The PDK used here is ASAP7 with modified .lib files: the timing, capacitance and power values were changed, while the .lef, .gds and wire RC files are unchanged. All results below are for the modified .lib, and differ from what the original PDK gives.

## src/rtl/msg_drop_pkg.sv

```systemverilog
// Shared types for the message dropper: mode select encoding and input FSM states.
package msg_drop_pkg;

    typedef enum logic [1:0] {
        MODE_PASS        = 2'd0,
        MODE_DROP_ALL    = 2'd1,
        MODE_DROP_MASKED = 2'd2,
        MODE_DECIMATE    = 2'd3
    } mode_e;

    typedef enum logic [1:0] {
        ST_IDLE = 2'd0,
        ST_FWD  = 2'd1,
        ST_DROP = 2'd2
    } state_e;

endpackage

```

## src/rtl/avalon_st_if.sv

```systemverilog
// Avalon-ST message bundle with channel, empty and packet delimiters.
interface avalon_st_if #(
    parameter int DATA_W  = 64,
    parameter int EMPTY_W = 3,
    parameter int CH_W    = 2
);
    logic               valid;
    logic               ready;
    logic [DATA_W-1:0]  data;
    logic               sop;
    logic               eop;
    logic [EMPTY_W-1:0] empty;
    logic [CH_W-1:0]    channel;

    modport source (output valid, data, sop, eop, empty, channel, input ready);
    modport sink   (input valid, data, sop, eop, empty, channel, output ready);
endinterface

```

## src/rtl/avalon_st_skid.sv

```systemverilog
// Two-entry registered skid buffer for an Avalon-ST beat; input ready depends only
// on local occupancy, so no combinational path runs from out_ready to in_ready.
module avalon_st_skid #(
    parameter int DATA_W  = 64,
    parameter int EMPTY_W = 3,
    parameter int CH_W    = 2
) (
    input  logic               clk,
    input  logic               rst_n,
    input  logic               in_valid,
    output logic               in_ready,
    input  logic [DATA_W-1:0]  in_data,
    input  logic               in_sop,
    input  logic               in_eop,
    input  logic [EMPTY_W-1:0] in_empty,
    input  logic [CH_W-1:0]    in_channel,
    output logic               out_valid,
    input  logic               out_ready,
    output logic [DATA_W-1:0]  out_data,
    output logic               out_sop,
    output logic               out_eop,
    output logic [EMPTY_W-1:0] out_empty,
    output logic [CH_W-1:0]    out_channel
);
    localparam int W = DATA_W + EMPTY_W + CH_W + 2;

    logic [W-1:0] mem_q [2];
    logic         wr_q;
    logic         rd_q;
    logic [1:0]   cnt_q;
    logic         push;
    logic         pop;

    assign in_ready  = (cnt_q != 2'd2);
    assign out_valid = (cnt_q != 2'd0);
    assign push      = in_valid && in_ready;
    assign pop       = out_valid && out_ready;

    assign {out_data, out_sop, out_eop, out_empty, out_channel} = mem_q[rd_q];

    // Payload storage carries no reset; occupancy alone qualifies it.
    always_ff @(posedge clk) begin
        if (push) begin
            mem_q[wr_q] <= {in_data, in_sop, in_eop, in_empty, in_channel};
        end
    end

    always_ff @(posedge clk or negedge rst_n) begin
        if (!rst_n) begin
            wr_q  <= 1'b0;
            rd_q  <= 1'b0;
            cnt_q <= 2'd0;
        end else begin
            if (push) wr_q <= ~wr_q;
            if (pop)  rd_q <= ~rd_q;
            case ({push, pop})
                2'b10:   cnt_q <= cnt_q + 2'd1;
                2'b01:   cnt_q <= cnt_q - 2'd1;
                default: cnt_q <= cnt_q;
            endcase
        end
    end

endmodule

```

## src/rtl/msg_drop_ctrl.sv

```systemverilog
// Inline Avalon-ST message dropper: per-message forward/drop decision at SOP,
// per-channel decimation and saturating drop counters, registered output stage.
//
// state   | meaning
// --------+------------------------------------------------------------
// ST_IDLE | between messages; next accepted beat should carry SOP
// ST_FWD  | inside a kept message; beats pushed into the skid stage
// ST_DROP | inside a dropped message; beats sunk with ready held high
module msg_drop_ctrl import msg_drop_pkg::*; #(
    parameter int DATA_W  = 64,
    parameter int EMPTY_W = 3,
    parameter int N_CH    = 4,
    parameter int CH_W    = 2,
    parameter int CNT_W   = 32,
    parameter int DEC_W   = 8
) (
    input  logic                  clk,
    input  logic                  rst_n,
    avalon_st_if.sink             msg_in,
    avalon_st_if.source           msg_out,
    input  logic [1:0]            mode,
    input  logic [N_CH-1:0]       drop_mask,
    input  logic [DEC_W-1:0]      decim_n,
    input  logic                  clear_cnt,
    output logic                  drop_indication,
    output logic [CH_W-1:0]       drop_channel,
    output logic [N_CH*CNT_W-1:0] drop_cnt,
    output logic                  proto_err
);
    localparam logic [CH_W:0] N_CH_L = (CH_W+1)'(N_CH);

    state_e           state_q, state_d;
    logic [DEC_W-1:0] dec_cnt_q [N_CH];
    logic [CNT_W-1:0] cnt_q [N_CH];

    logic             skid_ready;
    logic             sel_mask;
    logic [DEC_W-1:0] sel_dec;
    logic             ch_ok;
    logic             keep_mode;
    logic             drop_dec;
    logic             sink;
    logic             acc;
    logic             push;
    logic             dec_adv;
    logic             dec_wrap;
    logic             drop_ind_d;
    logic             perr_d;

    always_comb begin
        sel_mask = 1'b0;
        sel_dec  = '0;
        for (int i = 0; i < N_CH; i++) begin
            if (msg_in.channel == CH_W'(i)) begin
                sel_mask = drop_mask[i];
                sel_dec  = dec_cnt_q[i];
            end
        end
        ch_ok = {1'b0, msg_in.channel} < N_CH_L;
        case (mode_e'(mode))
            MODE_PASS:        keep_mode = 1'b1;
            MODE_DROP_ALL:    keep_mode = 1'b0;
            MODE_DROP_MASKED: keep_mode = !sel_mask;
            MODE_DECIMATE:    keep_mode = (sel_dec == '0);
            default:          keep_mode = 1'b1;
        endcase
        drop_dec = !ch_ok || !keep_mode;
    end

    // A dropped message never waits on downstream backpressure.
    assign sink         = (msg_in.valid && msg_in.sop) ? drop_dec : (state_q == ST_DROP);
    assign msg_in.ready = rst_n && (sink || skid_ready);
    assign acc          = msg_in.valid && msg_in.ready;
    assign push         = acc && (msg_in.sop ? !drop_dec : (state_q == ST_FWD));

    always_comb begin
        state_d    = state_q;
        drop_ind_d = 1'b0;
        perr_d     = 1'b0;
        if (acc) begin
            if (msg_in.sop) begin
                if (state_q != ST_IDLE || !ch_ok) perr_d = 1'b1;
                if (ch_ok && drop_dec)            drop_ind_d = 1'b1;
                if (msg_in.eop)    state_d = ST_IDLE;
                else if (drop_dec) state_d = ST_DROP;
                else               state_d = ST_FWD;
            end else begin
                if (state_q == ST_IDLE) perr_d = 1'b1;
                if (msg_in.eop)         state_d = ST_IDLE;
            end
        end
    end

    always_ff @(posedge clk or negedge rst_n) begin
        if (!rst_n) begin
            state_q         <= ST_IDLE;
            drop_indication <= 1'b0;
            drop_channel    <= '0;
            proto_err       <= 1'b0;
        end else begin
            state_q         <= state_d;
            drop_indication <= drop_ind_d;
            proto_err       <= perr_d;
            if (drop_ind_d) drop_channel <= msg_in.channel;
        end
    end

    // Wrap on >= so a lowered decim_n cannot strand a counter above the new ratio.
    assign dec_adv  = acc && msg_in.sop && ch_ok && (mode_e'(mode) == MODE_DECIMATE);
    assign dec_wrap = (decim_n <= DEC_W'(1)) || (sel_dec >= decim_n - DEC_W'(1));

    always_ff @(posedge clk or negedge rst_n) begin
        if (!rst_n) begin
            for (int i = 0; i < N_CH; i++) begin
                cnt_q[i]     <= '0;
                dec_cnt_q[i] <= '0;
            end
        end else begin
            for (int i = 0; i < N_CH; i++) begin
                if (clear_cnt) begin
                    cnt_q[i] <= '0;
                end else if (drop_ind_d && msg_in.channel == CH_W'(i) && cnt_q[i] != '1) begin
                    cnt_q[i] <= cnt_q[i] + CNT_W'(1);
                end
                if (dec_adv && msg_in.channel == CH_W'(i)) begin
                    dec_cnt_q[i] <= dec_wrap ? '0 : sel_dec + DEC_W'(1);
                end
            end
        end
    end

    for (genvar g = 0; g < N_CH; g++) begin : g_cnt
        assign drop_cnt[g*CNT_W +: CNT_W] = cnt_q[g];
    end

    avalon_st_skid #(
        .DATA_W  (DATA_W),
        .EMPTY_W (EMPTY_W),
        .CH_W    (CH_W)
    ) u_skid (
        .clk         (clk),
        .rst_n       (rst_n),
        .in_valid    (push),
        .in_ready    (skid_ready),
        .in_data     (msg_in.data),
        .in_sop      (msg_in.sop),
        .in_eop      (msg_in.eop),
        .in_empty    (msg_in.empty),
        .in_channel  (msg_in.channel),
        .out_valid   (msg_out.valid),
        .out_ready   (msg_out.ready),
        .out_data    (msg_out.data),
        .out_sop     (msg_out.sop),
        .out_eop     (msg_out.eop),
        .out_empty   (msg_out.empty),
        .out_channel (msg_out.channel)
    );

endmodule

```

## src/flat_wrapper.sv

```systemverilog
// flat-port wrapper written by rule: the top's interface ports become plain ports
module msg_drop_ctrl_flat import msg_drop_pkg::*;
#(
    parameter int DATA_W  = 64,
    parameter int EMPTY_W = 3,
    parameter int N_CH    = 4,
    parameter int CH_W    = 2,
    parameter int CNT_W   = 32,
    parameter int DEC_W   = 8
)
  (clk, rst_n, mode, drop_mask, decim_n, clear_cnt, drop_indication, drop_channel, drop_cnt, proto_err, msg_in_valid, msg_in_data, msg_in_sop, msg_in_eop, msg_in_empty, msg_in_channel, msg_in_ready, msg_out_valid, msg_out_data, msg_out_sop, msg_out_eop, msg_out_empty, msg_out_channel, msg_out_ready);
  avalon_st_if #(.DATA_W(DATA_W), .EMPTY_W(EMPTY_W), .CH_W(CH_W)) msg_in_i ();
  avalon_st_if #(.DATA_W(DATA_W), .EMPTY_W(EMPTY_W), .CH_W(CH_W)) msg_out_i ();
  input  logic clk;
  input  logic rst_n;
  input  logic [1:0] mode;
  input  logic [N_CH-1:0] drop_mask;
  input  logic [DEC_W-1:0] decim_n;
  input  logic clear_cnt;
  output logic drop_indication;
  output logic [CH_W-1:0] drop_channel;
  output logic [N_CH*CNT_W-1:0] drop_cnt;
  output logic proto_err;
  input wire logic [$bits(msg_in_i.valid)-1:0] msg_in_valid;
  input wire logic [$bits(msg_in_i.data)-1:0] msg_in_data;
  input wire logic [$bits(msg_in_i.sop)-1:0] msg_in_sop;
  input wire logic [$bits(msg_in_i.eop)-1:0] msg_in_eop;
  input wire logic [$bits(msg_in_i.empty)-1:0] msg_in_empty;
  input wire logic [$bits(msg_in_i.channel)-1:0] msg_in_channel;
  output wire logic [$bits(msg_in_i.ready)-1:0] msg_in_ready;
  output wire logic [$bits(msg_out_i.valid)-1:0] msg_out_valid;
  output wire logic [$bits(msg_out_i.data)-1:0] msg_out_data;
  output wire logic [$bits(msg_out_i.sop)-1:0] msg_out_sop;
  output wire logic [$bits(msg_out_i.eop)-1:0] msg_out_eop;
  output wire logic [$bits(msg_out_i.empty)-1:0] msg_out_empty;
  output wire logic [$bits(msg_out_i.channel)-1:0] msg_out_channel;
  input wire logic [$bits(msg_out_i.ready)-1:0] msg_out_ready;
  assign msg_in_i.valid = msg_in_valid;
  assign msg_in_i.data = msg_in_data;
  assign msg_in_i.sop = msg_in_sop;
  assign msg_in_i.eop = msg_in_eop;
  assign msg_in_i.empty = msg_in_empty;
  assign msg_in_i.channel = msg_in_channel;
  assign msg_in_ready = msg_in_i.ready;
  assign msg_out_valid = msg_out_i.valid;
  assign msg_out_data = msg_out_i.data;
  assign msg_out_sop = msg_out_i.sop;
  assign msg_out_eop = msg_out_i.eop;
  assign msg_out_empty = msg_out_i.empty;
  assign msg_out_channel = msg_out_i.channel;
  assign msg_out_i.ready = msg_out_ready;
  msg_drop_ctrl #(.DATA_W(DATA_W), .EMPTY_W(EMPTY_W), .N_CH(N_CH), .CH_W(CH_W), .CNT_W(CNT_W), .DEC_W(DEC_W)) u_core (.clk(clk), .rst_n(rst_n), .msg_in(msg_in_i), .msg_out(msg_out_i), .mode(mode), .drop_mask(drop_mask), .decim_n(decim_n), .clear_cnt(clear_cnt), .drop_indication(drop_indication), .drop_channel(drop_channel), .drop_cnt(drop_cnt), .proto_err(proto_err));
endmodule
```

## config.mk

```make
export PLATFORM = asap7
export DESIGN_NAME = msg_drop_ctrl_flat
export DESIGN_NICKNAME = d
export VERILOG_FILES = /design/src/rtl/msg_drop_pkg.sv /design/src/rtl/avalon_st_if.sv /design/src/rtl/avalon_st_skid.sv /design/src/rtl/msg_drop_ctrl.sv /design/src/flat_wrapper.sv
export SDC_FILE = /design/constraint.sdc
export NUM_CORES = 1
export LEC_CHECK = 0
export BUFFER_PORTS_ARGS = -buffer_cell BUFx2_ASAP7_75t_R
export CELL_PAD_IN_SITES_DETAIL_PLACEMENT = 0
export CELL_PAD_IN_SITES_GLOBAL_PLACEMENT = 1
export CORE_MARGIN = 1.2
export CORE_UTILIZATION = 46
export CORNER = WC
export DETAILED_ROUTE_END_ITERATION = 10
export GPL_ROUTABILITY_DRIVEN = 0
export PLACE_DENSITY = 0.82
export SLEW_MARGIN = 20
export SYNTH_ARGS = -nofsm -noshare
export SYNTH_HDL_FRONTEND = slang
export SYNTH_HIERARCHICAL = 1
export SYNTH_MINIMUM_KEEP_SIZE = 0
export SYNTH_SLANG_ARGS = --single-unit
export TNS_END_PERCENT = 5
export WC_NLDM_LIB_FILES = /design/modified/asap7sc7p5t_AO_RVT_SS_nldm_211120.lib /design/modified/asap7sc7p5t_INVBUF_RVT_SS_nldm_220122.lib /design/modified/asap7sc7p5t_OA_RVT_SS_nldm_211120.lib /design/modified/asap7sc7p5t_SIMPLE_RVT_SS_nldm_211120.lib /design/modified/asap7sc7p5t_SEQ_RVT_SS_nldm_220123.lib
```

## constraint.sdc

```tcl
# times in ps, capacitances in fF
create_clock -name clk -period 1115 [get_ports clk]
set_clock_uncertainty 5 [all_clocks]
set_input_delay 55.75 -clock clk [delete_from_list [all_inputs] [get_ports clk]]
set_output_delay 55.75 -clock clk [all_outputs]
set_load 5 [all_outputs]
```

## asap7_excerpts/config.mk

```make
# Some lines of asap7/config.mk
# A value set with ?= is a default, which the design's own settings replace.
export DONT_USE_CELLS          = *x1p*_ASAP7* *xp*_ASAP7*
export DONT_USE_CELLS          += SDF* ICG*
export IO_PLACER_H             ?= M4
export IO_PLACER_V             ?= M5
export PLACE_DENSITY ?= 0.60
export MIN_ROUTING_LAYER       ?= M2
export MIN_CLK_ROUTING_LAYER   ?= M4
export MAX_ROUTING_LAYER       ?= M7
```

## asap7_excerpts/tech.lef

```lef
# Some lines of asap7/lef/asap7_tech_1x_201209.lef
LAYER M1
  TYPE ROUTING ;
  DIRECTION VERTICAL ;
  PITCH 0.036 ;
  WIDTH 0.018 ;
END M1
LAYER M2
  TYPE ROUTING ;
  DIRECTION HORIZONTAL ;
  WIDTH 0.018 ;
  PITCH 0.045 0.036 ;
END M2
LAYER M3
  TYPE ROUTING ;
  DIRECTION VERTICAL ;
  PITCH 0.036 ;
  WIDTH 0.018 ;
END M3
LAYER M4
  TYPE ROUTING ;
  DIRECTION HORIZONTAL ;
  PITCH 0.048 ;
  WIDTH 0.024 ;
END M4
LAYER M5
  TYPE ROUTING ;
  DIRECTION VERTICAL ;
  PITCH 0.048 ;
  WIDTH 0.024 ;
END M5
LAYER M6
  TYPE ROUTING ;
  DIRECTION HORIZONTAL ;
  PITCH 0.064 ;
  WIDTH 0.032 ;
END M6
LAYER M7
  TYPE ROUTING ;
  DIRECTION VERTICAL ;
  PITCH 0.064 ;
  WIDTH 0.032 ;
  TYPE ROUTING ;
  DIRECTION VERTICAL ;
END M7
# Some lines of asap7/lef/asap7sc7p5t_28_R_1x_220121a.lef
SITE asap7sc7p5t
  CLASS CORE ;
  SIZE 0.054 BY 0.270 ;
END asap7sc7p5t
```

## asap7_excerpts/setRC.tcl

```tcl
# Some lines of asap7/setRC.tcl
# kohm/um and fF/um, for estimates until the routed wires are extracted.
set_layer_rc -layer M2 -resistance 4.62311E-02 -capacitance 1.84542E-01
set_layer_rc -layer M3 -resistance 3.63251E-02 -capacitance 1.53955E-01
set_layer_rc -layer M4 -resistance 2.03083E-02 -capacitance 1.89434E-01
set_layer_rc -layer M5 -resistance 1.93005E-02 -capacitance 1.71593E-01
set_layer_rc -layer M6 -resistance 1.18619E-02 -capacitance 1.76146E-01
set_layer_rc -layer M7 -resistance 1.25311E-02 -capacitance 1.47030E-01
set_wire_rc -signal -resistance 3.23151E-02 -capacitance 1.73323E-01
set_wire_rc -clock -resistance 5.13971E-02 -capacitance 1.44549E-01
```

## asap7_excerpts/modified/cells.lib

```liberty
/* Modified .lib (not the original ASAP7 values) */
/* An excerpt, not the whole library; the values are the modified ones that the flow read. It holds,
   for a selection of cell families, the type with the most instances after synthesis of the first
   run. Some cells of the worst setup path after synthesis of the first run are included. Delay
   tables are given for some arcs of that path, cut to the rows and columns near its slews and
   loads. Of an arc's conditions, only those that set its delay on the path are kept. Further tables
   are examples, with their first few index points only. All files have the units and conditions of
   the first. Other cells, attributes and tables are omitted. */
/* /design/modified/asap7sc7p5t_AO_RVT_SS_nldm_211120.lib (modified) */
library (asap7sc7p5t_AO_RVT_SS_nldm_211120) {
  delay_model : table_lookup;
  capacitive_load_unit (1,ff);
  leakage_power_unit : "1pW";
  time_unit : "1ps";
  voltage_unit : "1V";
  input_threshold_pct_fall : 50;
  input_threshold_pct_rise : 50;
  nom_voltage : 0.63;
  output_threshold_pct_fall : 50;
  output_threshold_pct_rise : 50;
  slew_lower_threshold_pct_fall : 10;
  slew_lower_threshold_pct_rise : 10;
  slew_upper_threshold_pct_fall : 90;
  slew_upper_threshold_pct_rise : 90;
  lu_table_template (delay_template_7x7_x1) {
    variable_1 : input_net_transition;
    variable_2 : total_output_net_capacitance;
  }
  cell (AO211x2_ASAP7_75t_R) {
    area : 0.23328;
    pin (Y) {
      direction : output;
      function : "(A1 * A2) + (B) + (C)";
      timing () {
        related_pin : "B";
        timing_sense : positive_unate;
        timing_type : combinational;
        when : "(A1 * !A2 * !C)";
        cell_rise (delay_template_7x7_x1) {
          index_1 ("40, 80");
          index_2 ("2.88, 5.76, 11.52");
          values ( \
            "49.6014, 59.4283, 77.9552", \
            "62.5217, 72.4538, 90.9832" \
          );
        }
      }
    }
    pin (A1) {
      direction : input;
      capacitance : 1.13878;
    }
    pin (A2) {
      direction : input;
      capacitance : 1.07187;
    }
    pin (B) {
      direction : input;
      capacitance : 1.0368;
    }
    pin (C) {
      direction : input;
      capacitance : 1.09043;
    }
  }
  cell (AO21x1_ASAP7_75t_R) {
    area : 0.08748;
    leakage_power () {
      value : 1531.75;
    }
    pin (Y) {
      direction : output;
      function : "(A1 * A2) + (B)";
    }
    pin (A1) {
      direction : input;
      capacitance : 0.694583;
    }
    pin (A2) {
      direction : input;
      capacitance : 0.71314;
    }
    pin (B) {
      direction : input;
      capacitance : 0.71434;
    }
  }
}
/* /design/modified/asap7sc7p5t_INVBUF_RVT_SS_nldm_220122.lib (modified) */
library (asap7sc7p5t_INVBUF_RVT_SS_nldm_211120) {
  lu_table_template (delay_template_7x7_x1) {
    variable_1 : input_net_transition;
    variable_2 : total_output_net_capacitance;
  }
  cell (BUFx2_ASAP7_75t_R) {
    area : 0.0729;
    leakage_power () {
      value : 1244.69;
    }
    pin (Y) {
      direction : output;
      function : "A";
    }
    pin (A) {
      direction : input;
      capacitance : 0.673645;
    }
  }
  cell (BUFx3_ASAP7_75t_R) {
    area : 0.08748;
    pin (Y) {
      direction : output;
      function : "A";
      timing () {
        related_pin : "A";
        timing_sense : positive_unate;
        timing_type : combinational;
        cell_rise (delay_template_7x7_x1) {
          index_1 ("20, 40, 80, 160");
          index_2 ("2.88, 5.76, 11.52");
          values ( \
            "27.4806, 33.439, 44.6962", \
            "33.4868, 39.4184, 50.6676", \
            "42.26, 48.3484, 59.6836", \
            "54.6074, 60.8935, 72.1802" \
          );
        }
      }
    }
    pin (A) {
      direction : input;
      capacitance : 0.78165;
    }
  }
  cell (INVx1_ASAP7_75t_R) {
    area : 0.04374;
    leakage_power () {
      value : 452.581;
    }
    pin (Y) {
      direction : output;
      function : "!A";
      timing () {
        related_pin : "A";
        timing_sense : negative_unate;
        timing_type : combinational;
        cell_rise (delay_template_7x7_x1) {
          index_1 ("20, 40");
          index_2 ("1.44, 2.88");
          values ( \
            "23.4337, 34.2993", \
            "31.3867, 43.1798" \
          );
        }
      }
    }
    pin (A) {
      direction : input;
      capacitance : 0.61928;
    }
  }
}
/* /design/modified/asap7sc7p5t_OA_RVT_SS_nldm_211120.lib (modified) */
library (asap7sc7p5t_OA_RVT_SS_nldm_211120) {
  lu_table_template (delay_template_7x7_x1) {
    variable_1 : input_net_transition;
    variable_2 : total_output_net_capacitance;
  }
  power_lut_template (power_template_7x7_x1) {
    variable_1 : input_transition_time;
    variable_2 : total_output_net_capacitance;
  }
  cell (OA21x2_ASAP7_75t_R) {
    area : 0.10206;
    leakage_power () {
      value : 1222.88;
    }
    pin (Y) {
      direction : output;
      function : "(A1 * B) + (A2 * B)";
      timing () {
        related_pin : "A1";
        timing_sense : positive_unate;
        timing_type : combinational;
        cell_fall (delay_template_7x7_x1) {
          index_1 ("20, 40, 80");
          index_2 ("1.44, 2.88");
          values ( \
            "50.6574, 57.3978", \
            "56.6852, 63.3811", \
            "66.4718, 73.5475" \
          );
        }
      }
      internal_power () {
        related_pin : "B";
        when : "(!A1 * A2)";
        rise_power (power_template_7x7_x1) {
          index_1 ("5, 10, 20");
          index_2 ("1.44, 2.88");
          values ( \
            "0.242271, 0.252914", \
            "0.238881, 0.249149", \
            "0.233156, 0.242454" \
          );
        }
      }
    }
    pin (A1) {
      direction : input;
      capacitance : 0.461705;
    }
    pin (A2) {
      direction : input;
      capacitance : 0.488632;
    }
    pin (B) {
      direction : input;
      capacitance : 0.478447;
    }
  }
}
/* /design/modified/asap7sc7p5t_SIMPLE_RVT_SS_nldm_211120.lib (modified) */
library (asap7sc7p5t_SIMPLE_RVT_SS_nldm_211120) {
  lu_table_template (delay_template_7x7_x1) {
    variable_1 : input_net_transition;
    variable_2 : total_output_net_capacitance;
  }
  power_lut_template (power_template_7x7_x1) {
    variable_1 : input_transition_time;
    variable_2 : total_output_net_capacitance;
  }
  cell (AND2x2_ASAP7_75t_R) {
    area : 0.08748;
    leakage_power () {
      value : 2303.63;
    }
    pin (Y) {
      direction : output;
      function : "(A * B)";
      timing () {
        related_pin : "A";
        timing_sense : positive_unate;
        timing_type : combinational;
        cell_rise (delay_template_7x7_x1) {
          index_1 ("5, 10");
          index_2 ("1.44, 2.88");
          values ( \
            "24.3652, 29.2507", \
            "25.593, 30.4761" \
          );
        }
      }
    }
    pin (A) {
      direction : input;
      capacitance : 0.465396;
    }
    pin (B) {
      direction : input;
      capacitance : 0.510004;
    }
  }
  cell (MAJx2_ASAP7_75t_R) {
    area : 0.13122;
    leakage_power () {
      value : 1479.86;
    }
    pin (Y) {
      direction : output;
      function : "(A * B) + (A * C) + (B * C)";
      timing () {
        related_pin : "A";
        timing_sense : positive_unate;
        timing_type : combinational;
        cell_rise (delay_template_7x7_x1) {
          index_1 ("5, 10");
          index_2 ("1.44, 2.88, 5.76");
          values ( \
            "32.0271, 37.9755, 48.2764", \
            "33.5678, 39.4996, 49.813" \
          );
        }
      }
    }
    pin (A) {
      direction : input;
      capacitance : 0.483616;
    }
    pin (B) {
      direction : input;
      capacitance : 0.91022;
    }
    pin (C) {
      direction : input;
      capacitance : 0.76788;
    }
  }
  cell (NAND2x1_ASAP7_75t_R) {
    area : 0.08748;
    leakage_power () {
      value : 520.149;
    }
    pin (Y) {
      direction : output;
      function : "(!A) + (!B)";
      timing () {
        related_pin : "A";
        timing_sense : negative_unate;
        timing_type : combinational;
        cell_fall (delay_template_7x7_x1) {
          index_1 ("80, 160, 320");
          index_2 ("0.72, 1.44");
          values ( \
            "20.2934, 25.0089", \
            "25.1165, 31.8746", \
            "29.3005, 39.1512" \
          );
        }
      }
      internal_power () {
        related_pin : "B";
        rise_power (power_template_7x7_x1) {
          index_1 ("5, 10");
          index_2 ("0.72, 1.44");
          values ( \
            "0.243089, 0.250693", \
            "0.233106, 0.242626" \
          );
        }
      }
    }
    pin (A) {
      direction : input;
      capacitance : 1.00814;
    }
    pin (B) {
      direction : input;
      capacitance : 1.00764;
    }
  }
  cell (NOR2x1_ASAP7_75t_R) {
    area : 0.08748;
    leakage_power () {
      value : 784.467;
    }
    pin (Y) {
      direction : output;
      function : "(!A * !B)";
      timing () {
        related_pin : "A";
        timing_sense : negative_unate;
        timing_type : combinational;
        cell_rise (delay_template_7x7_x1) {
          index_1 ("5, 10, 20");
          index_2 ("0.72, 1.44, 2.88");
          values ( \
            "21.6143, 28.8219, 43.0799", \
            "24.144, 31.4052, 45.7217", \
            "28.5234, 35.8388, 50.2425" \
          );
        }
      }
    }
    pin (A) {
      direction : input;
      capacitance : 1.21286;
    }
    pin (B) {
      direction : input;
      capacitance : 1.23279;
    }
  }
  cell (OR3x1_ASAP7_75t_R) {
    area : 0.08748;
    leakage_power () {
      value : 925.34;
    }
    pin (Y) {
      direction : output;
      function : "(A) + (B) + (C)";
    }
    pin (A) {
      direction : input;
      capacitance : 0.609589;
    }
    pin (B) {
      direction : input;
      capacitance : 0.567102;
    }
    pin (C) {
      direction : input;
      capacitance : 0.567681;
    }
  }
  cell (OR5x1_ASAP7_75t_R) {
    area : 0.11664;
    pin (Y) {
      direction : output;
      function : "(A) + (B) + (C) + (D) + (E)";
      timing () {
        related_pin : "A";
        timing_sense : positive_unate;
        timing_type : combinational;
        cell_fall (delay_template_7x7_x1) {
          index_1 ("20, 40, 80");
          index_2 ("0.72, 1.44, 2.88");
          values ( \
            "66.8909, 74.6815, 87.0152", \
            "71.5016, 79.2732, 91.586", \
            "82.2193, 90.015, 102.328" \
          );
        }
      }
    }
    pin (A) {
      direction : input;
      capacitance : 0.536194;
    }
    pin (B) {
      direction : input;
      capacitance : 0.48256;
    }
    pin (C) {
      direction : input;
      capacitance : 0.480845;
    }
    pin (D) {
      direction : input;
      capacitance : 0.482266;
    }
    pin (E) {
      direction : input;
      capacitance : 0.523554;
    }
  }
  cell (TIEHIx1_ASAP7_75t_R) {
    area : 0.04374;
    leakage_power () {
      value : 0.981812;
    }
    pin (H) {
      direction : output;
      function : "1";
    }
  }
  cell (XNOR2x2_ASAP7_75t_R) {
    area : 0.16038;
    leakage_power () {
      value : 1869.58;
    }
    pin (Y) {
      direction : output;
      function : "(A * B) + (!A * !B)";
      timing () {
        related_pin : "A";
        timing_sense : positive_unate;
        timing_type : combinational;
        when : "B";
        cell_rise (delay_template_7x7_x1) {
          index_1 ("5, 10");
          index_2 ("1.44, 2.88, 5.76");
          values ( \
            "39.6379, 46.953, 59.5924", \
            "41.2829, 48.6006, 61.2412" \
          );
        }
      }
    }
    pin (A) {
      direction : input;
      capacitance : 0.793928;
    }
    pin (B) {
      direction : input;
      capacitance : 0.755736;
    }
  }
}
/* /design/modified/asap7sc7p5t_SEQ_RVT_SS_nldm_220123.lib (modified) */
library (asap7sc7p5t_SEQ_RVT_SS_nldm_220123) {
  lu_table_template (delay_template_7x7) {
    variable_1 : input_net_transition;
    variable_2 : total_output_net_capacitance;
  }
  power_lut_template (passive_power_template_7x1) {
    variable_1 : input_transition_time;
  }
  cell (DFFASRHQNx1_ASAP7_75t_R) {
    area : 0.37908;
    leakage_power () {
      value : 2122.33;
    }
    pin (QN) {
      direction : output;
      function : "IQN";
      timing () {
        related_pin : "CLK";
        timing_sense : non_unate;
        timing_type : rising_edge;
        cell_rise (delay_template_7x7) {
          index_1 ("5, 10");
          index_2 ("0.72, 1.44, 2.88, 5.76");
          values ( \
            "117.641, 130.325, 151.358, 186.169", \
            "120.515, 133.222, 154.248, 189.058" \
          );
        }
      }
    }
    pin (CLK) {
      direction : input;
      capacitance : 0.525118;
      internal_power () {
        when : "(!D * !RESETN * !SETN * !QN)";
        rise_power (passive_power_template_7x1) {
          index_1 ("5, 10, 20");
          values ( \
            "0.337506, 0.335007, 0.331048" \
          );
        }
      }
    }
    pin (D) {
      direction : input;
      capacitance : 0.638651;
    }
    pin (RESETN) {
      direction : input;
      capacitance : 0.85187;
    }
    pin (SETN) {
      direction : input;
      capacitance : 1.24196;
    }
    ff (IQN,IQNN) {
      clear : "!SETN";
      clocked_on : "CLK";
      next_state : "!D";
      preset : "!RESETN";
    }
  }
}
```

Results with the modified .lib:
# The excerpt's cells in the synthesized netlist of the first run
[synth_cell_usage] cell_type="INVx1" n=248 total_area_um2=10.848
[synth_cell_usage] cell_type="OA21x2" n=179 total_area_um2=18.269
[synth_cell_usage] cell_type="NAND2x1" n=171 total_area_um2=14.959
[synth_cell_usage] cell_type="DFFASRHQNx1" n=170 total_area_um2=64.444
[synth_cell_usage] cell_type="NOR2x1" n=149 total_area_um2=13.035
[synth_cell_usage] cell_type="AO21x1" n=135 total_area_um2=11.810
[synth_cell_usage] cell_type="BUFx2" n=100 total_area_um2=7.290
[synth_cell_usage] cell_type="AND2x2" n=88 total_area_um2=7.698
[synth_cell_usage] cell_type="XNOR2x2" n=48 total_area_um2=7.698
[synth_cell_usage] cell_type="OR3x1" n=38 total_area_um2=3.324
[synth_cell_usage] cell_type="OR5x1" n=17 total_area_um2=1.983
[synth_cell_usage] cell_type="BUFx3" n=15 total_area_um2=1.312
[synth_cell_usage] cell_type="AO211x2" n=2 total_area_um2=0.467
[synth_cell_usage] cell_type="TIEHIx1" n=2 total_area_um2=0.087
[synth_cell_usage] cell_type="MAJx2" n=1 total_area_um2=0.131
[synth_cell_usage] cell_type="other types (31)" n=451 total_area_um2=76.837
[synth_cell_usage] cell_type="all cells" n=1814 total_area_um2=240.191

# Worst setup path after synthesis of the first run, arc by arc
# Ideal clock, no wire load.
[synth_path_start] path_type="register to register" launch_clock_arrival_ps=0.0
[synth_path_arcs] cell_type="DFFASRHQNx1" pins="CLK -> QN" edge_in_out="rise -> rise" input_transition_ps=0.0 output_load_fF=2.19 cell_delay_ps=138.3 out_arrival_ps=138.3
[synth_path_arcs] cell_type="NAND2x1" pins="A -> Y" edge_in_out="rise -> fall" input_transition_ps=81.5 output_load_fF=0.32 cell_delay_ps=17.8 out_arrival_ps=156.1
[synth_path_arcs] cell_type="OA211x2" pins="B -> Y" edge_in_out="fall -> fall" input_transition_ps=16.7 output_load_fF=2.34 cell_delay_ps=76.7 out_arrival_ps=232.8
[synth_path_arcs] cell_type="OR4x1" pins="B -> Y" edge_in_out="fall -> fall" input_transition_ps=37.0 output_load_fF=0.53 cell_delay_ps=63.8 out_arrival_ps=296.6
[synth_path_arcs] cell_type="OR5x1" pins="A -> Y" edge_in_out="fall -> fall" input_transition_ps=22.5 output_load_fF=1.74 cell_delay_ps=77.8 out_arrival_ps=374.4
[synth_path_arcs] cell_type="OA21x2" pins="A1 -> Y" edge_in_out="fall -> fall" input_transition_ps=41.1 output_load_fF=0.67 cell_delay_ps=53.4 out_arrival_ps=427.8
[synth_path_arcs] cell_type="BUFx2" pins="A -> Y" edge_in_out="fall -> fall" input_transition_ps=18.2 output_load_fF=4.52 cell_delay_ps=36.9 out_arrival_ps=464.7
[synth_path_arcs] cell_type="BUFx2" pins="A -> Y" edge_in_out="fall -> fall" input_transition_ps=26.4 output_load_fF=6.38 cell_delay_ps=43.9 out_arrival_ps=508.6
[synth_path_arcs] cell_type="BUFx2" pins="A -> Y" edge_in_out="fall -> fall" input_transition_ps=34.3 output_load_fF=7.34 cell_delay_ps=48.5 out_arrival_ps=557.0
[synth_path_arcs] cell_type="AO21x1" pins="B -> Y" edge_in_out="fall -> fall" input_transition_ps=38.5 output_load_fF=3.02 cell_delay_ps=51.5 out_arrival_ps=608.5
[synth_path_arcs] cell_type="OA21x2" pins="B -> Y" edge_in_out="fall -> fall" input_transition_ps=36.4 output_load_fF=2.70 cell_delay_ps=50.9 out_arrival_ps=659.4
[synth_path_arcs] cell_type="INVx1" pins="A -> Y" edge_in_out="fall -> rise" input_transition_ps=30.9 output_load_fF=2.80 cell_delay_ps=38.5 out_arrival_ps=698.0
[synth_path_arcs] cell_type="AO211x2" pins="B -> Y" edge_in_out="rise -> rise" input_transition_ps=54.2 output_load_fF=5.50 cell_delay_ps=63.2 out_arrival_ps=761.1
[synth_path_arcs] cell_type="BUFx3" pins="A -> Y" edge_in_out="rise -> rise" input_transition_ps=49.7 output_load_fF=8.49 cell_delay_ps=46.9 out_arrival_ps=808.0
[synth_path_arcs] cell_type="BUFx3" pins="A -> Y" edge_in_out="rise -> rise" input_transition_ps=41.5 output_load_fF=4.89 cell_delay_ps=38.0 out_arrival_ps=846.0
[synth_path_arcs] cell_type="OA21x2" pins="A2 -> Y" edge_in_out="rise -> rise" input_transition_ps=26.6 output_load_fF=0.63 cell_delay_ps=42.3 out_arrival_ps=888.3
[synth_path_end] arrival_ps=888.3 required_time_ps=1064.1 setup_slack_ps=175.9

Results with the modified .lib:
==> results of run 1 <==
[worst max-delay path: cells and delay by family, from the launching register on]
family	cells	cell delay (ps)
simple gates	6	610
flops	1	179
compound gates	2	116
[flip-flops by register name, indices dropped and copies added (netlist names)]
signal                  flops
u_core/drop_indication      1
u_core/u_skid/cnt_q         2
u_core/dec_cnt_q           32
u_core/u_skid/rd_q          1
u_core/proto_err            1
u_core/drop_channel         2
u_core/state_q              2
u_core/u_skid/wr_q          1
u_core/drop_cnt           128
u_core/u_skid/mem_q       142
[worst paths after layout]
kind / cells after the start / start / to
min in group asynchronous: 6 / rst_n / u_core/drop_cnt[74]
worst max register to register: 8 / u_core/drop_cnt[1] / u_core/drop_cnt[20]
max in group asynchronous: 8 / rst_n / u_core/drop_cnt[35]
worst min-delay path: 4 / msg_in_data[8] / u_core/u_skid/mem_q[0][15]
worst min register to register: 2 / u_core/u_skid/mem_q[1][24] / u_core/u_skid/mem_q[1][24]
worst max-delay path: 8 / u_core/drop_cnt[1] / u_core/drop_cnt[20]
[power by group through the flow]
stage	Sequential [µW]	Combinational, µW	Clock, µW
final	587	554	228
after global routing	591	573	238
after CTS	587	545	230
after detailed placement	597	522	0
after global placement	596	519	0
after floorplan	592	429	0
[kinds of logic (layout without fill, tap and decap cells)]
family / count (synthesis) / count (layout)
simple gates: 625 / 625
compound gates: 440 / 440
buf+inv: 380 / 774
flops: 312 / 312
xor+xnor: 54 / 54
other cells: 2 / 170
fa+ha+maj: 1 / 1
[timing repair]
item	in CTS	in global routing
hold buffers	164	13
endpoints found under the hold margin	207	17
setup endpoints to repair	0	0
[metal layers]
| layer | GRT usage [%] | routed length [µm] | vias up |
|---|---|---|---|
| M7 | 0 | 0 | - |
| M1 | - | - | 6821 |
| M2 | 23.0 | 2110 | 9582 |
| M4 | 1.95 | 411 | 187 |
| M3 | 19.8 | 2590 | 910 |
| M5 | 2.04 | 183 | 0 |
| M6 | 0 | 0 | 0 |
[final cells by class]
type                            count  area, µm²  share of cell area, %
Multi-Input combinational cell   1120        112                   39.1
Sequential cell                   312        106                   36.8
Timing Repair Buffer              494       38.9                   13.5
Inverter                          251       11.1                   3.85
Tie cell                          170       7.44                   2.59
Clock buffer                       22       5.86                   2.04
Tap cell                          168       4.90                   1.70
Clock inverter                      7      0.962                  0.335
[metrics by stage]
step / power (µW) / setup slack, ps
after detailed placement: 1120 / 142
after floorplan: 1020 / 176
after CTS: 1360 / 163
final: 1370 / 158
after global routing: 1400 / 136
after global placement: 1120 / 152
[Yosys cell counts (6+ instances only)]
| cell | instances | share of area [%] |
|---|---|---|
| NOR2x1 | 149 | 5.4 |
| OA21x2 | 179 | 7.6 |
| AND3x1 | 52 | 1.9 |
| NOR3x1 | 16 | 1.1 |
| BUFx6f | 8 | 0.49 |
| NAND2x1 | 171 | 6.2 |
| AO21x2 | 9 | 0.38 |
| AND2x2 | 88 | 3.2 |
| BUFx2 | 100 | 3.0 |
| XOR2x2 | 6 | 0.40 |
| XNOR2x2 | 48 | 3.2 |
| OR4x1 | 27 | 1.1 |
| AND4x1 | 24 | 1.0 |
| OR2x2 | 25 | 0.91 |
| OA211x2 | 55 | 2.7 |
| AOI211x1 | 9 | 0.66 |
| AOI21x1 | 11 | 0.53 |
| OR3x1 | 38 | 1.4 |
| DFFHQNx1 | 142 | 17 |
| OR5x1 | 17 | 0.83 |
| AO21x1 | 135 | 4.9 |
| OAI21x1 | 29 | 1.4 |
| INVx1 | 248 | 4.5 |
| DFFASRHQNx1 | 170 | 27 |
| BUFx3 | 15 | 0.55 |
==> results.py, run 1 <==
metrics = {
    "min_path": {
        "hold_path.class": "in2reg",
    },
    "detailed_routing": {
        "finalWirelength_mm": 5.30,
        "drt-initial-drc-count": 320,
        "wl_per_cell_um": 2.08,
        "vias": 17500,
        "drc": 0,
        "vias_per_cell": 6.88,
        "firstDrtPassIters": 4,
        "ant_nets": 0,
    },
    "power": {
        "clkPwrFrac_pct": 16.7,
        "ir_worst_vdd_mv": 2.15,
        "cellLeakagePower_uw": 2.11,
        "p_int_uw": 969,
        "p_per_area_nw_per_um2": 4760,
        "p_comb_share_pct": 40.5,
        "p_seq_share_pct": 42.9,
        "p_sw_share_pct": 29.1,
        "switchingPower_uw": 398,
    },
    "synth": {
        "synthArstFlopShare_pct": 54.5,
        "synth_xor_area_share_pct": 3.61,
        "synth.ff_latch_count": 312,
        "avgSynthCellArea_um2": 0.132,
        "synth-simple-area-share_pct": 24.1,
        "synth_compound_area_share_pct": 19.1,
        "netlist_area_um2": 240,
        "synth-adder-area-share_pct": 0.0546,
        "synth_comb_area_leader": "simple AND/OR/NAND/NOR gates",
        "ys_warn_count": 34,
        "synthCells": 1814,
        "synth_flop_cell": "DFFASRHQNx1",
        "synth_cell_types": 46,
        "ys_seq_area_share_pct": 44.1,
    },
    "setup_path": {
        "critPathKind": "reg2reg",
        "critPathRequiredTime_ps": 1185,
        "cp-end-kind": "register",
        "cp_common_cell": "OR5x2",
        "path_cells": "OR5x2 > OR5x2 > OR5x2 > OR2x6 > OR4x2 > NAND2x2 > OA21x2 > OA21x2",
        "reg2reg_slack_ps": 158,
        "arrival_ps": 1027,
        "cp-start-kind": "register",
        "slowest_stage": "DFFASRHQNx1",
        "critPathMaxStageDelay_ps": 179,
        "worstPathMaxFanout": 27,
    },
    "timing": {
        "hold_violations": 0,
        "finalMaxSlewViolations": 0,
        "hold_slack_ps": 3.95,
        "fin_crit_sh_pct": 85.9,
        "tns_ps": 0,
        "max_freq_mhz": 1040,
        "max_slew_margin_pct": 17.6,
        "tightest_slew_ps": 264,
        "post-route-min-period_ps": 957,
        "grt_setup_unrepaired": "false",
        "finalSetupViolCount": 0,
    },
    "floorplan": {
        "core_area_um2": 517,
        "dieArea_um2": 638,
        "io_pins": 295,
        "start_util_pct": 46.5,
        "rows": 84,
        "die_width_um": 25.3,
        "die_y_um": 25.3,
    },
    "placed_design": {
        "dpl-instance-area_um2": 265,
        "dp.cells": 2331,
        "io_buffers": 294,
        "hpwl_mm": 3.70,
    },
    "cells_and_area": {
        "antennaDiodeCount": 0,
        "fillers": 2704,
        "fin_cells": 2544,
        "layout-drive-gt1-share_pct": 40.2,
        "area_growth_pct": 19.7,
        "final_cell_mix": "477 x BUFx2, 249 x INVx1, 179 x OA21x2, 171 x NAND2x1",
        "finalInstanceArea_um2": 287,
        "finalNetCount": 2456,
        "utilization_pct": 55.6,
        "mostFrequentLayoutCell": "BUFx2",
    },
    "clock_network": {
        "cts_setup_buffers": 0,
        "cts.clk_slew.worst_paths_ps": 28,
        "numClockSinks": 312,
        "clock_latency_ps": 116,
        "cts_root_buf": "BUFx8",
        "clockBufferDepth": 3,
        "cts_tree": "done",
        "htree_levels": 1,
        "numCtsBuffers": 17,
    },
    "global_route": {
        "gr-usage-all-layers_pct": 9.61,
        "grt_max_degree": 144,
        "grt_overflow": 0,
        "first_global_vias": 15900,
        "grt_first_pass_wirelength_mm": 8.23,
    },
    "run": {
        "maxCapViolations": 0,
    },
    "run_status": {
        "outcome": "completed",
    },
}
Note: power is estimated with default switching activity, not from simulation.
==> run 2, diff against run 1 <==
--- a/config.mk
+++ b/config.mk
@@ -17,8 +17,6 @@
 export SLEW_MARGIN = 20
 export SYNTH_ARGS = -nofsm -noshare
 export SYNTH_HDL_FRONTEND = slang
-export SYNTH_HIERARCHICAL = 1
-export SYNTH_MINIMUM_KEEP_SIZE = 0
 export SYNTH_SLANG_ARGS = --single-unit
 export TNS_END_PERCENT = 5
 export WC_NLDM_LIB_FILES = /design/modified/asap7sc7p5t_AO_RVT_SS_nldm_211120.lib /design/modified/asap7sc7p5t_INVBUF_RVT_SS_nldm_220122.lib /design/modified/asap7sc7p5t_OA_RVT_SS_nldm_211120.lib /design/modified/asap7sc7p5t_SIMPLE_RVT_SS_nldm_211120.lib /design/modified/asap7sc7p5t_SEQ_RVT_SS_nldm_220123.lib
Results with the modified .lib:
==> run 2 against run 1 <==
  * Synthesized cell count shrank 1.2%
  * Via count grew 4.3%
  * Combinational power grew 6.9%
  * Total power grew 4.5%
  * Maximum frequency grew 5.2%
  * Sequential power grew 1%
  * Area after synthesis shrank 0.64%
  * First-iteration DRC count grew 49%
  * Die area shrank 0.58%
  * Clock power grew 7%
  * Critical path depth is the same
  * Non-clock buffer count grew 104
  * Critical endpoint is now u_core.drop_cnt[30]
  * Largest power group unchanged
==> results.py, run 2 <==
metrics = {
    "setup_path": {
        "arrival_ps": 958,
        "critPathRequiredTime_ps": 1163,
        "path_cells": "OR5x1 > OR5x1 > OR5x2 > OAI21x1 > OR3x2 > OR5x1 > XNOR2x2 > NOR2x1",
        "cp-start-kind": "register",
        "cp-end-kind": "register",
        "cp_common_cell": "OR5x1",
        "worstPathMaxFanout": 13,
        "critPathMaxStageDelay_ps": 173,
        "slowest_stage": "DFFASRHQNx1",
        "critPathKind": "reg2reg",
    },
    "synth": {
        "synth.ff_latch_count": 312,
        "synth_cell_types": 45,
        "netlist_area_um2": 239,
        "synth_area_leaders": "DFFASRHQNx1 27%, DFFHQNx1 17%, AO21x1 8.0%",
        "synthDominantCellAreaShare_pct": 27.0,
        "yosysMostFrequentCell": "INVx1",
        "synthCells": 1792,
        "ys_top_cells_by_count": "239 x INVx1, 218 x AO21x1, 210 x NOR2x1",
        "yosysTopAreaCell": "DFFASRHQNx1",
        "ys_seq_area_share_pct": 44.4,
        "avgSynthCellArea_um2": 0.133,
        "ys_warn_count": 1,
        "synth_flop_cell": "DFFASRHQNx1",
        "synthArstFlopShare_pct": 54.5,
    },
    "detailed_routing": {
        "finalWirelength_mm": 5.52,
        "vias_per_cell": 6.88,
        "wl_per_cell_um": 2.08,
        "firstDrtPassIters": 4,
        "drt-initial-drc-count": 478,
        "ant_nets": 0,
        "vias": 18200,
        "drc": 0,
    },
    "placed_design": {
        "io_buffers": 294,
        "dpl-instance-area_um2": 266,
        "hpwl_mm": 3.82,
    },
    "clock_network": {
        "numCtsBuffers": 17,
        "cts_tree": "done",
        "clock_latency_ps": 121,
        "htree_levels": 1,
        "clockBufferDepth": 3,
        "cts.clk_slew.worst_paths_ps": 23,
        "numClockSinks": 312,
        "cts_root_buf": "BUFx8",
    },
    "cells_and_area": {
        "layout-drive-gt1-share_pct": 38.0,
        "seq_area_um2": 106,
        "multi_input_area_um2": 114,
        "largest_reg_flops": 142,
        "antennaDiodeCount": 0,
        "top_register": "u_core.u_skid.mem_q",
        "mostFrequentLayoutCell": "BUFx2",
        "final_cell_mix": "584 x BUFx2, 240 x INVx1, 218 x AO21x1, 210 x NOR2x1",
        "fillers": 2706,
        "finalInstanceArea_um2": 296,
        "finalNetCount": 2564,
        "area_growth_pct": 24.1,
    },
    "timing": {
        "tns_ps": 0,
        "finalSetupViolCount": 0,
        "hold_slack_ps": 2.81,
        "fin_crit_sh_pct": 81.6,
        "post-route-min-period_ps": 910,
        "max_freq_mhz": 1100,
        "finalMaxSlewViolations": 0,
        "max_slew_margin_pct": 24.5,
        "grt_setup_unrepaired": "false",
        "hold_violations": 0,
        "tightest_slew_ps": 242,
    },
    "power": {
        "cellLeakagePower_uw": 2.23,
        "ir_worst_vdd_mv": 3.81,
        "p_per_area_nw_per_um2": 4830,
    },
    "floorplan": {
        "io_pins": 295,
        "dieArea_um2": 634,
        "die_width_um": 25.2,
        "die_y_um": 25.2,
        "start_util_pct": 46.8,
        "core_area_um2": 509,
        "rows": 83,
    },
    "run_status": {
        "outcome": "completed",
    },
    "global_route": {
        "grt_overflow": 0,
        "grt_max_degree": 141,
        "first_global_vias": 16800,
        "grt_first_pass_wirelength_mm": 8.62,
        "gr-usage-all-layers_pct": 10.1,
    },
    "min_path": {
        "hold_path.class": "in2async",
    },
    "run": {
        "maxCapViolations": 0,
    },
}
==> run 2: cell types whose count changed after synthesis, moves of 15 or more <==
cell	change
NAND2x1	-63
AO21x1	+83
OA211x2	-35
AND3x1	+15
NOR2x1	+61
OR3x1	+15
OA21x2	-82
==> run 2: worst max-delay path: cells and delay by family (launching register included) <==
family	cells	cell delay, ps
AND/OR/NAND/NOR	6	526
flip-flops	1	173
XOR/XNOR	1	73
AO/OA/AOI/OAI	1	60
==> run 2: layout make-up <==
type	instances	share of cell area, %
multi-input combinational	1133	38.5
tap	166	1.63
clock inverter	7	0.256
clock buffer	23	2.16
tie	170	2.51
inverter	242	3.61
timing repair buffer	598	15.6
sequential	312	35.7
==> run 2: layer usage <==
metal	global-route usage, %	routed length [µm]	share of wire (%)	vias to the layer above
M2	24.5	2170	39	10000
M7	0	0	0	-
M4	3.23	589	11	175
M5	1.98	173	3.1	0
M6	0	0	0	0
M1	-	-	-	7037
M3	20.0	2590	47	1031
==> run 2: cells by family (layout without fill, tap and decap cells) <==
group | count (synthesis) | in the layout | share of synthesized area [%]
AND/OR/NAND/NOR | 658 | 658 | 25.5
AO/OA/AOI/OAI | 417 | 417 | 18.4
buffers and inverters | 346 | 870 | 7.81
flip-flops | 312 | 312 | 44.4
XOR/XNOR | 58 | 58 | 3.92
other | 1 | 170 | 0.0183
==> run 2: per-stage QoR <==
stage	total power [µW]	util [%]	setup WS, ps	cells
floorplan	1020	-	285	1961
global route	1470	58.1	142	2651
detailed placement	1130	52.3	153	2334
global placement	1130	52.2	161	2332
finish	1430	58.1	205	2651
CTS	1420	57.7	204	2644
==> run 2: report_power, final <==
part | switching [µW] | total (µW) | internal (µW)
logic | 264 | 592 | 327
registers | 63.3 | 595 | 532
clock network | 106 | 243 | 137
==> run 2: what timing repair did <==
action / 4_1_cts / 5_1_grt
hold buffers: 280 / 2
setup buffers: 0 / 0
endpoints found under the hold margin: 204 / 2
==> run 2: worst paths after layout <==
path | startpoint | cells past startpoint | end | slack [ps]
worst max register to register | u_core.drop_cnt[1] | 8 | u_core.drop_cnt[30] | 205
min in group clk | msg_in_data[39] | 4 | u_core.u_skid.mem_q[0][46] | 7
worst min-delay path | rst_n | 5 | u_core.drop_cnt[112] | 3
worst min register to register | u_core.drop_cnt[127] | 1 | u_core.drop_cnt[127] | 136
max in group asynchronous | rst_n | 6 | u_core.drop_cnt[83] | 957
worst max-delay path | u_core.drop_cnt[1] | 8 | u_core.drop_cnt[30] | 205
==> run 3, diff against run 2 <==
==> constraint.sdc (replaced) <==
# times in ps, capacitances in fF
create_clock -name clk -period 940 [get_ports clk]
set_clock_uncertainty 5 [all_clocks]
set_input_delay 47 -clock clk [delete_from_list [all_inputs] [get_ports clk]]
set_output_delay 47 -clock clk [all_outputs]
set_load 5 [all_outputs]
Results with the modified .lib:
==> run 3 against run 2 <==
  * Sequential power increased by 19%
  * Sequential share of layout area increased by 0.14 points
  * Maximum frequency increased by 3.8%
  * Die area unchanged
  * Core utilization decreased by 0.23 points
  * Critical path depth unchanged
  * Register-to-register slack got worse by 140 ps
  * Via count decreased by 0.59%
  * Clock-buffer cell count decreased by 1
  * Flip-flop and latch count unchanged
  * Cell count increased by 0.15%
==> results.py, run 3 (same netlist as run 2, synthesis figures left out) <==
metrics = {
    "run_status": {
        "outcome": "completed",
    },
    "setup_path": {
        "cp-start-kind": "register",
        "slowest_stage": "DFFASRHQNx1",
        "cp.depth": 8,
        "reg2regPathDepth": 8,
        "arrival_ps": 942,
        "reg2reg_slack_ps": 64,
        "crit_family": "simple AND/OR/NAND/NOR gates",
        "critPathMaxStageDelay_ps": 178,
        "crit_buf_inv": 0,
        "r2r_start": "u_core.drop_cnt[105]",
        "worstPathMaxFanout": 8,
        "cp-end-kind": "register",
        "path_cells": "OR5x1 > OR5x1 > OR3x1 > NOR3x2 > AO21x1 > OR3x1 > OA21x2 > OA21x2",
        "crit_path_start": "u_core.drop_cnt[105]",
        "critPathKind": "reg2reg",
        "critPathRequiredTime_ps": 1006,
    },
    "power": {
        "p_per_area_nw_per_um2": 5690,
        "cellLeakagePower_uw": 2.20,
        "ir_worst_vdd_mv": 4.07,
    },
    "floorplan": {
        "start_util_pct": 46.8,
        "die_width_um": 25.2,
        "rows": 83,
        "io_pins": 295,
        "dieArea_um2": 634,
        "core_area_um2": 509,
        "die_y_um": 25.2,
    },
    "cells_and_area": {
        "mostFrequentLayoutCell": "BUFx2",
        "top_register": "u_core.u_skid.mem_q",
        "final_cell_mix": "587 x BUFx2, 241 x INVx1, 218 x AO21x1, 210 x NOR2x1",
        "area_growth_pct": 23.6,
        "largest_reg_flops": 142,
        "finalNetCount": 2569,
        "layout-drive-gt1-share_pct": 38.1,
        "antennaDiodeCount": 0,
        "fin_cells": 2655,
    },
    "global_route": {
        "grt_max_degree": 121,
        "grt_first_pass_wirelength_mm": 8.59,
        "grt_use_m2_pct": 24.5,
        "use_m3_pct": 20.0,
        "busiest_layer": "M2",
        "first_global_vias": 16500,
        "gr-usage-all-layers_pct": 10.1,
        "m4_usage_pct": 2.93,
        "grt_overflow": 0,
    },
    "placed_design": {
        "io_buffers": 294,
        "dp.cells": 2337,
        "hpwl_mm": 3.83,
    },
    "timing": {
        "max_freq_mhz": 1140,
        "post-route-min-period_ps": 876,
        "tightest_slew_ps": 238,
        "hold_violations": 0,
        "tns_ps": 0,
        "grt_setup_unrepaired": "false",
        "finalSetupViolCount": 0,
        "fin_crit_sh_pct": 93.2,
        "max_slew_margin_pct": 25.7,
        "finalMaxSlewViolations": 0,
    },
    "detailed_routing": {
        "firstDrtPassIters": 4,
        "finalWirelength_mm": 5.48,
        "vias_per_cell": 6.83,
        "vias": 18100,
        "wl_per_cell_um": 2.07,
        "drc": 0,
        "ant_nets": 0,
        "drt-initial-drc-count": 329,
    },
    "clock_network": {
        "cts_root_buf": "BUFx8",
        "cts.clk_slew.worst_paths_ps": 25,
        "clock_latency_ps": 117,
        "numClockSinks": 312,
        "numCtsBuffers": 17,
        "htree_levels": 1,
        "cts_setup_buffers": 0,
        "cts_tree": "done",
        "clockBufferDepth": 3,
        "cts_hold_buf": 285,
    },
    "min_path": {
        "hp-start": "msg_in_sop",
        "hold_path.class": "in2reg",
        "hold_depth": 4,
    },
    "run": {
        "maxCapViolations": 0,
    },
}
-- run 3: area by class of cell --
class                      instances  area [µm²]
fill                            2692         214
multi-input combinational       1133         114
sequential                       312         106
timing repair buffer             603        45.5
inverter                         242        10.7
tie                              170        7.44
clock buffer                      22        6.12
tap                              166        4.84
clock inverter                     7       0.452
-- run 3: power by group --
group	switching (µW)	internal, µW	leakage (µW)	total, µW
combinational	312	382	1.70	696
sequential	74.6	631	0.409	706
clock	122	155	0.0907	276
total	509	1170	2.20	1680
-- run 3: tightest hold or removal path, stage by stage --
cell and delay (ps):
BUFx2 17, BUFx2 37, OAI21x1 27, AO21x1 33
-- run 3: path summary, 6_finish.rpt --
kind | end
min reg2reg | u_core.drop_cnt[22]
min in group asynchronous | u_core.drop_cnt[5]
max reg2reg | u_core.drop_cnt[116]
max | u_core.drop_cnt[116]
max in group asynchronous | u_core.dec_cnt_q[15]
min | u_core.state_q[0]
-- run 3: layer usage --
metal	wire (µm)	part of all wire, %
M2	2150	39
M3	2580	47
M4	582	11
M5	167	3.0
M6	0	0
M7	0	0
-- run 3: stage by stage --
| step | instance area [µm²] | hold WS [ps] | total power (µW) | worst slack [ps] | util, % |
|---|---|---|---|---|---|
| 2_1_floorplan | 246 | -2.07 | 1210 | 110 | - |
| 3_3_place_gp | 267 | 42.9 | 1340 | 66.8 | 52.4 |
| 3_5_place_dp | 267 | 43.1 | 1340 | 67.7 | 52.4 |
| 4_1_cts | 294 | 0.248 | 1680 | 64.7 | 57.8 |
| 5_1_grt | 295 | 3.15 | 1720 | 43.7 | 57.9 |
| 6_report | 295 | 5.61 | 1680 | 63.9 | 57.9 |
